--- config.mk ---
export PLATFORM = ihp-sg13g2
export DESIGN_NAME = dma_sequencer
export DESIGN_NICKNAME = d
export VERILOG_FILES = /design/src/rtl/dma_sequencer.sv
export SDC_FILE = /design/constraint.sdc
export NUM_CORES = 1
export LEC_CHECK = 0
export BUFFER_PORTS_ARGS = -buffer_cell sg13g2_buf_2
export CORE_AREA = 18 18 184 187
export CTS_CLUSTER_SIZE = 6
export DETAILED_ROUTE_END_ITERATION = 7
export DIE_AREA = 0 0 202 205
export MAX_ROUTING_LAYER = Metal4
export PLACE_DENSITY = 0.77
export SLEW_MARGIN = 10
export SYNTH_ARGS = -nofsm -noshare
export SYNTH_HDL_FRONTEND = slang
export SYNTH_SLANG_ARGS = --single-unit
--- constraint.sdc ---
create_clock -name clk_i -period 1.6 [get_ports clk_i]
set_input_delay 0.32 -clock clk_i [delete_from_list [all_inputs] [get_ports clk_i]]
set_output_delay 0.32 -clock clk_i [all_outputs]
set_load 0.02 [all_outputs]
--- src/rtl/dma_sequencer.sv ---
// Multi-cycle DMA sequencer between the core's execute stage, the data-memory
// port and the CGRA buffer/control port: word copies (STC/LFC) and CGRA kicks (SCA).
module dma_sequencer #(
  parameter int unsigned DW      = 32,
  parameter int unsigned CGRA_AW = 6,
  parameter int unsigned LEN_W   = 8
) (
  input  logic               clk_i,
  input  logic               rst_ni,
  input  logic               start_i,
  input  logic [1:0]         dma_ctrl_i,
  input  logic [31:0]        mem_base_i,
  input  logic [CGRA_AW-1:0] cgra_base_i,
  input  logic [LEN_W-1:0]   len_i,
  output logic               busy_o,
  output logic               done_o,
  output logic               mem_req_o,
  output logic               mem_we_o,
  output logic [31:0]        mem_addr_o,
  output logic [DW-1:0]      mem_wdata_o,
  input  logic [DW-1:0]      mem_rdata_i,
  output logic               cgra_we_o,
  output logic               cgra_re_o,
  output logic [CGRA_AW-1:0] cgra_addr_o,
  output logic [DW-1:0]      cgra_wdata_o,
  input  logic [DW-1:0]      cgra_rdata_i,
  output logic               cgra_start_o,
  input  logic               cgra_done_i
);

  localparam logic [1:0] OP_NONE = 2'b00;
  localparam logic [1:0] OP_STC  = 2'b01;
  localparam logic [1:0] OP_SCA  = 2'b11;

  typedef enum logic [2:0] {
    S_IDLE, S_RD, S_WR, S_KICK, S_WAIT, S_DONE
  } state_e;

  state_e             state_q, state_d;
  logic [1:0]         op_q, op_d;
  logic [31:0]        mem_base_q, mem_base_d;
  logic [CGRA_AW-1:0] cgra_base_q, cgra_base_d;
  logic [LEN_W-1:0]   len_q, len_d;
  logic [LEN_W-1:0]   k_q, k_d;
  logic [LEN_W-1:0]   k_nx;

  logic               busy_q, busy_d, done_q, done_d;
  logic               mem_req_q, mem_req_d, mem_we_q, mem_we_d;
  logic [31:0]        mem_addr_q, mem_addr_d;
  logic               cgra_we_q, cgra_we_d, cgra_re_q, cgra_re_d;
  logic [CGRA_AW-1:0] cgra_addr_q, cgra_addr_d;
  logic               cgra_start_q, cgra_start_d;

  assign k_nx = k_q + LEN_W'(1);

  // Next state plus the strobes of the state being entered, so every strobe is a flop.
  always_comb begin
    state_d      = state_q;
    op_d         = op_q;
    mem_base_d   = mem_base_q;
    cgra_base_d  = cgra_base_q;
    len_d        = len_q;
    k_d          = k_q;
    busy_d       = 1'b0;
    done_d       = 1'b0;
    mem_req_d    = 1'b0;
    mem_we_d     = 1'b0;
    mem_addr_d   = '0;
    cgra_we_d    = 1'b0;
    cgra_re_d    = 1'b0;
    cgra_addr_d  = '0;
    cgra_start_d = 1'b0;
    case (state_q)
      S_IDLE: begin
        if (start_i && (dma_ctrl_i != OP_NONE)) begin
          op_d        = dma_ctrl_i;
          mem_base_d  = mem_base_i;
          cgra_base_d = cgra_base_i;
          len_d       = len_i;
          k_d         = '0;
          busy_d      = 1'b1;
          if (dma_ctrl_i == OP_SCA) begin
            state_d      = S_KICK;
            cgra_start_d = 1'b1;
          end else if (len_i == '0) begin
            state_d = S_DONE;
            done_d  = 1'b1;
          end else begin
            state_d = S_RD;
            if (dma_ctrl_i == OP_STC) begin
              mem_req_d  = 1'b1;
              mem_addr_d = mem_base_i;
            end else begin
              cgra_re_d   = 1'b1;
              cgra_addr_d = cgra_base_i;
            end
          end
        end
      end
      S_RD: begin
        state_d = S_WR;
        busy_d  = 1'b1;
        if (op_q == OP_STC) begin
          cgra_we_d   = 1'b1;
          cgra_addr_d = cgra_base_q + CGRA_AW'(k_q);
        end else begin
          mem_req_d  = 1'b1;
          mem_we_d   = 1'b1;
          mem_addr_d = mem_base_q + (32'(k_q) << 2);
        end
      end
      S_WR: begin
        busy_d = 1'b1;
        k_d    = k_nx;
        if (k_nx == len_q) begin
          state_d = S_DONE;
          done_d  = 1'b1;
        end else begin
          state_d = S_RD;
          if (op_q == OP_STC) begin
            mem_req_d  = 1'b1;
            mem_addr_d = mem_base_q + (32'(k_nx) << 2);
          end else begin
            cgra_re_d   = 1'b1;
            cgra_addr_d = cgra_base_q + CGRA_AW'(k_nx);
          end
        end
      end
      S_KICK: begin
        state_d = S_WAIT;
        busy_d  = 1'b1;
      end
      S_WAIT: begin
        busy_d = 1'b1;
        if (cgra_done_i) begin
          state_d = S_DONE;
          done_d  = 1'b1;
        end
      end
      S_DONE:  state_d = S_IDLE;
      default: state_d = S_IDLE;
    endcase
  end

  always_ff @(posedge clk_i) begin
    if (!rst_ni) begin
      state_q      <= S_IDLE;
      op_q         <= OP_NONE;
      mem_base_q   <= '0;
      cgra_base_q  <= '0;
      len_q        <= '0;
      k_q          <= '0;
      busy_q       <= 1'b0;
      done_q       <= 1'b0;
      mem_req_q    <= 1'b0;
      mem_we_q     <= 1'b0;
      mem_addr_q   <= '0;
      cgra_we_q    <= 1'b0;
      cgra_re_q    <= 1'b0;
      cgra_addr_q  <= '0;
      cgra_start_q <= 1'b0;
    end else begin
      state_q      <= state_d;
      op_q         <= op_d;
      mem_base_q   <= mem_base_d;
      cgra_base_q  <= cgra_base_d;
      len_q        <= len_d;
      k_q          <= k_d;
      busy_q       <= busy_d;
      done_q       <= done_d;
      mem_req_q    <= mem_req_d;
      mem_we_q     <= mem_we_d;
      mem_addr_q   <= mem_addr_d;
      cgra_we_q    <= cgra_we_d;
      cgra_re_q    <= cgra_re_d;
      cgra_addr_q  <= cgra_addr_d;
      cgra_start_q <= cgra_start_d;
    end
  end

  assign busy_o       = busy_q;
  assign done_o       = done_q;
  assign mem_req_o    = mem_req_q;
  assign mem_we_o     = mem_we_q;
  assign mem_addr_o   = mem_addr_q;
  assign cgra_we_o    = cgra_we_q;
  assign cgra_re_o    = cgra_re_q;
  assign cgra_addr_o  = cgra_addr_q;
  assign cgra_start_o = cgra_start_q;

  // Read data arrives in the write cycle itself, so the write data is a gated pass-through.
  assign cgra_wdata_o = cgra_we_q ? mem_rdata_i  : '0;
  assign mem_wdata_o  = mem_we_q  ? cgra_rdata_i : '0;

endmodule

==> results.toml, run 1 <==
[logic_synthesis]
yosysTopAreaCellShare_pct = 37.8
ys_warn_count = 1
ys_seq_elements = 104
yosysTopAreaCell = "dfrbpq_1"
ys_types = 36
synth_area_mm2 = 0.0135
postSynthCellCount = 979
ys_seq_area_share_pct = 37.8
synth_area_leaders = "dfrbpq_1 (38%), a21oi_1 (7.2%), nand2_1 (5.8%), and2_1 (5.3%), nand2b_1 (4.1%)"
syn_area_per_cell_um2 = 13.8

[pwr]
p_leak_nw = 669
power_density_mw_per_mm2 = 374
total_power_mw = 6.93
ir_drop_v = 0.00763

[clocking]
clock_latency_ns = 0.31
clock_sinks = 104
cts_tree = "built"
clockBufferDepth = 2
ctsRootBufferMaster = "buf_8"
cts_hold_buffers = 0
clk_pin_slew_ns = 0.03
cts_made_buffers = 17
htreeDepth = 4

[route]
drc = 0
dr_wl_metal4_mm = 1.73
drt_iter0_markers = 575
wl_mm = 36.5
dr.pass1.iters = 4
dr_total_vias = 8427
routedWlPerCell_um = 24.6
wl_metal3_mm = 16.6
via_per_inst = 5.68
ant_nets = 0
metal2Wirelength_mm = 18.1

[timing]
tightestPinTransition_ns = 0.307
setup_violations = 38
rsz0062_at_grt = "true"
period_share_pct = 120
max_freq_ghz = 0.519
finalHoldViolations = 0
min_period_ns = 1.93
clock_skew_ns = 0.0186
finalHoldWorstSlack_ns = 0.190
worst_slew_margin_rel_pct = 87.8
fin_ws_ns = -0.327
finalMaxSlewViolations = 0
fanout_violations = 1

[global_route]
grt_antenna_before_repair = 0
grt_use_total_pct = 15.9
grt_max_degree = 17
overflow = 0
first_global_vias = 8128
grt_first_pass_wirelength_mm = 54.8

[final_layout]
antennaDiodeCount = 0
mostFrequentLayoutCells = "buf_2 (256), buf_1 (197), tiehi (104)"
syn2layout_area_growth_pct = 37.7
final_common_cell = "buf_2"
drive_gt1_share_pct = 24.3
multi_input_area_mm2 = 0.00753
fillers = 1454
layout.nets = 1586
seqCellArea_mm2 = 0.00510

[floorplan]
initial_core_util_pct = 48.9
taps = 0
ios = 225
dieArea_mm2 = 0.0414
die_w_um = 202
coreArea_mm2 = 0.0275
die_h_um = 205
rows = 44

[run_status]
status = "finished, violations left"
violations = "fanout limit, setup timing"

[placement]
hpwl_mm = 29.1
place_congestion = 0.850
portBuffers = 224
place_ws_ns = -0.259

[worst_setup_path]
worstPathMaxFanout = 6
cp.arrival_ns = 2.12
worstPathRequired_ns = 1.79
end_kind = "register"
worst_setup_path_start_kind = "register"
crit_type = "register to register"

[min_path]
hold_class = "input port to register"

[run]
cap_viol_max_count = 0
[cells in the mapped netlist (all sizes together)]
cell type,instances
and4,7
a221oi,29
buf,97
dfrbpq,104
nand3,32
a21o,12
or4,2
nor3,21
xnor2,35
nor2b,12
nand2,111
or2,9
nand3b,1
a21oi,112
and2,80
o21ai,60
xor2,19
nor2,67
or3,1
nand4,12
tiehi,1
inv,30
nor4,17
mux2,3
and3,9
a22oi,35
nand2b,61
[layout make-up]
cell class / instances / share of cell area, %
clock inverter: 8 / 0.235
timing repair buffer: 466 / 22.4
tie: 104 / 4.07
inverter: 30 / 0.880
sequential: 104 / 27.5
clock buffer: 24 / 4.31
multi-input combinational: 747 / 40.6
[worst paths after layout]
check             slack, ns      startpoint        endpoint  cells past startpoint
setup / recovery      -0.33          k_q[1]  mem_addr_o[16]                     12
setup reg to reg      -0.33          k_q[1]  mem_addr_o[16]                     12
hold / removal         0.19  mem_base_i[23]  mem_base_q[23]                      3
hold reg to reg        0.31   mem_base_q[0]   mem_base_q[0]                      2
[sequential cells by signal, indices dropped and copies added, names as in the netlist, 2 cells and up]
register / flops
cgra_addr_o: 6
state_q: 3
mem_addr_o: 32
len_q: 8
op_q: 2
k_q: 8
cgra_base_q: 6
mem_base_q: 32
[per-layer routing]
layer	part of all wire, %	global-route usage (%)
Metal4	4.7	0.380
Metal5	0	-
Metal3	46	18.4
Metal2	50	28.0
[where the power goes]
part	internal, mW	switching [mW]
registers	3.67	0.0689
clock network	1.56	0.818
logic	0.360	0.451
total	5.59	1.34
[worst max-delay path: stages, from the launching register on]
cell      delay (ns)
dfrbpq_2        0.21
and2_2          0.10
a221oi_1        0.20
buf_1           0.13
a221oi_1        0.08
a221oi_1        0.21
o21ai_1         0.14
buf_2           0.11
nor2_2          0.13
buf_1           0.12
nand4_1         0.16
mux2_1          0.18
a21oi_2         0.06
[kinds of logic (layout without fill, tap and decap cells)]
kind of cell / after synthesis / after routing / share of synthesized area (%)
AND/OR/NAND/NOR: 442 / 442 / 28.8
AO/OA/AOI/OAI: 248 / 248 / 18.9
buffers and inverters: 127 / 528 / 8.23
flip-flops: 104 / 104 / 37.8
XOR/XNOR: 54 / 54 / 5.82
multiplexers: 3 / 3 / 0.404
other: 1 / 104 / 0.0539
[stage by stage]
step	utilization (%)	area, µm²	std cells	setup TNS (ns)
2_1_floorplan	-	14300	1082	-1.20
4_1_cts	66.2	18200	1469	-5.19
5_1_grt	67.4	18600	1483	-11.33
3_3_place_gp	62.0	17100	1420	-5.85
6_report	67.4	18600	1483	-7.36
3_5_place_dp	62.0	17100	1420	-7.82
[timing repair]
action,CTS,global route
pin swaps,37,46
setup buffers,20,14
resized for setup,31,39
endpoints found under the setup margin,41,56
No activity file was read; power rests on OpenSTA's default activity.
==> inputs of run 2 (changes only) <==
--- a/config.mk
+++ b/config.mk
@@ -6,12 +6,12 @@
 export NUM_CORES = 1
 export LEC_CHECK = 0
 export BUFFER_PORTS_ARGS = -buffer_cell sg13g2_buf_2
-export CORE_AREA = 18 18 184 187
+export CORE_AREA = 18 18 187 190
 export CTS_CLUSTER_SIZE = 6
 export DETAILED_ROUTE_END_ITERATION = 7
-export DIE_AREA = 0 0 202 205
+export DIE_AREA = 0 0 205 208
 export MAX_ROUTING_LAYER = Metal4
-export PLACE_DENSITY = 0.77
+export PLACE_DENSITY = 0.75
 export SLEW_MARGIN = 10
 export SYNTH_ARGS = -nofsm -noshare
 export SYNTH_HDL_FRONTEND = slang
==> constraint.sdc (replaced) <==
create_clock -name clk_i -period 1.6 [get_ports clk_i]
set_input_delay 0.08 -clock clk_i [delete_from_list [all_inputs] [get_ports clk_i]]
set_output_delay 0.08 -clock clk_i [all_outputs]
set_load 0.02 [all_outputs]
==> run 2 against run 1 <==
The flow still finishes with violations (fanout limit, setup timing). Hold slack worse by 0.15 ns. Clock skew fell by 0.0069 ns. Register-to-register slack improved by 0.07 ns. Clock-buffer cell count unchanged. Setup slack gained 0.066 ns. Combinational power rose by 7.6%. Power grew 0.78%. Clock power about the same.
==> results.toml, run 2 (synthesized netlist as in run 1, its figures left out) <==
[final_layout]
antennaDiodeCount = 0
mostFrequentLayoutCells = "buf_2 (263), buf_1 (186), a21oi_1 (104), tiehi (104), nand2_1 (103)"
final_cell_area_mm2 = 0.0191
layout.nets = 1630
syn2layout_area_growth_pct = 41.7
drive_gt1_share_pct = 22.3
final_common_cell = "buf_2"

[worst_setup_path]
worst_setup_path_start_kind = "register"
crit_type = "register to register"
end_kind = "register"
cp.arrival_ns = 2.06
path_cells = "and2_2 -> a221oi_1 -> buf_2 -> nand2_2 -> a221oi_1 -> o21ai_1 -> nor2_2 -> buf_2 -> buf_1 -> nand2_2 -> buf_1 -> o21ai_1 -> a21o_1"
worstPathRequired_ns = 1.80
slowest_delay_ns = 0.23
worstPathMaxFanout = 5
critPathSlowestCell = "a221oi_1"

[pwr]
ir_drop_v = 0.00791
power_density_mw_per_mm2 = 366
p_leak_nw = 715
total_power_mw = 6.98

[floorplan]
initial_core_util_pct = 47.0
die_w_um = 205
die_h_um = 208
dieArea_mm2 = 0.0426
rows = 45
taps = 0
coreArea_mm2 = 0.0287
ios = 225

[timing]
clock_skew_ns = 0.0117
finalMaxSlewViolations = 0
max_freq_ghz = 0.537
period_share_pct = 116
fin_tns_setup_ns = -6.26
setup_violations = 38
finalHoldViolations = 0
worst_slew_margin_rel_pct = 87.6
fanout_violations = 1
rsz0062_at_grt = "true"
fin_ws_ns = -0.261
min_period_ns = 1.86
tightestPinTransition_ns = 0.310

[clocking]
cts_tree = "built"
clock_latency_ns = 0.31
htreeDepth = 4
clockBufferDepth = 2
ctsRootBufferMaster = "buf_8"
clk_pin_slew_ns = 0.03
cts_made_buffers = 17
clock_sinks = 104

[placement]
hpwl_mm = 29.0
place_congestion = 0.759
portBuffers = 224
placedInstanceArea_mm2 = 0.0170

[route]
wl_mm = 36.4
drc = 0
drt_iter0_markers = 621
via_per_inst = 5.67
metal2Wirelength_mm = 17.8
dr.pass1.iters = 5
dr_total_vias = 8657
routedWlPerCell_um = 23.8
ant_nets = 0
dr_wl_metal4_mm = 1.54
wl_metal3_mm = 17.0

[global_route]
overflow = 0
grt_use_total_pct = 15.5
grt_antenna_before_repair = 0
grt_max_degree = 17
first_global_vias = 8410
grt_first_pass_wirelength_mm = 55.2

[run]
cap_viol_max_count = 0

[run_status]
violations = "fanout limit, setup timing"
status = "finished, violations left"

[min_path]
hold_class = "input port to register"
## run 2: power by group
part / total, mW / internal [mW] / switching (mW)
clock network: 2.37 / 1.56 / 0.811
registers: 3.74 / 3.67 / 0.0678
logic: 0.873 / 0.419 / 0.454
## run 2: worst paths after layout
kind	start	to	slack (ns)	cells after the start
setup / recovery	k_q[0]	mem_addr_o[20]	-0.26	13
hold / removal	cgra_done_i	state_q[0]	0.04	4
setup reg to reg	k_q[0]	mem_addr_o[20]	-0.26	13
hold reg to reg	op_q[0]	op_q[0]	0.31	2
## run 2: worst max-delay path, delay by kind of cell, from the launching register on
family	cells	cell delay [ns]
AO/OA/AOI/OAI	5	0.79
buffers and inverters	4	0.40
AND/OR/NAND/NOR	4	0.36
flip-flops	1	0.20
## run 2: per-stage QoR
| step | setup slack, ns | instances | hold WS, ns | util [%] |
|---|---|---|---|---|
| after floorplan | -0.120 | 1082 | 0.183 | - |
| after global placement | -0.285 | 1417 | 0.259 | 59.4 |
| after detailed placement | -0.296 | 1417 | 0.264 | 59.4 |
| after CTS | -0.243 | 1520 | 0.0286 | 66.4 |
| after global routing | -0.372 | 1527 | 0.0320 | 66.6 |
| final | -0.261 | 1527 | 0.0412 | 66.6 |
## run 2: final cells by class
cell class	instances	area, µm²
clock buffers	24	800
clock inverters	8	43.5
fillers	1493	9570
inverters	30	165
multi-input cells	747	7360
flip-flops and latches	104	5110
tie cells	104	755
repair buffers	510	4860
## run 2: timing repair
item	CTS	global route
hold buffers	50	0
endpoints found under the hold margin	64	0
gates resized for setup	32	8
setup buffers	22	7
endpoints found under the setup margin	41	43
pin swaps	33	20
## run 2: per-layer routing
metal   share of wire, %  GRT usage (%)
Metal2                49           27.2
Metal3                47           18.3
Metal4               4.2          0.320
Metal5                 0              -
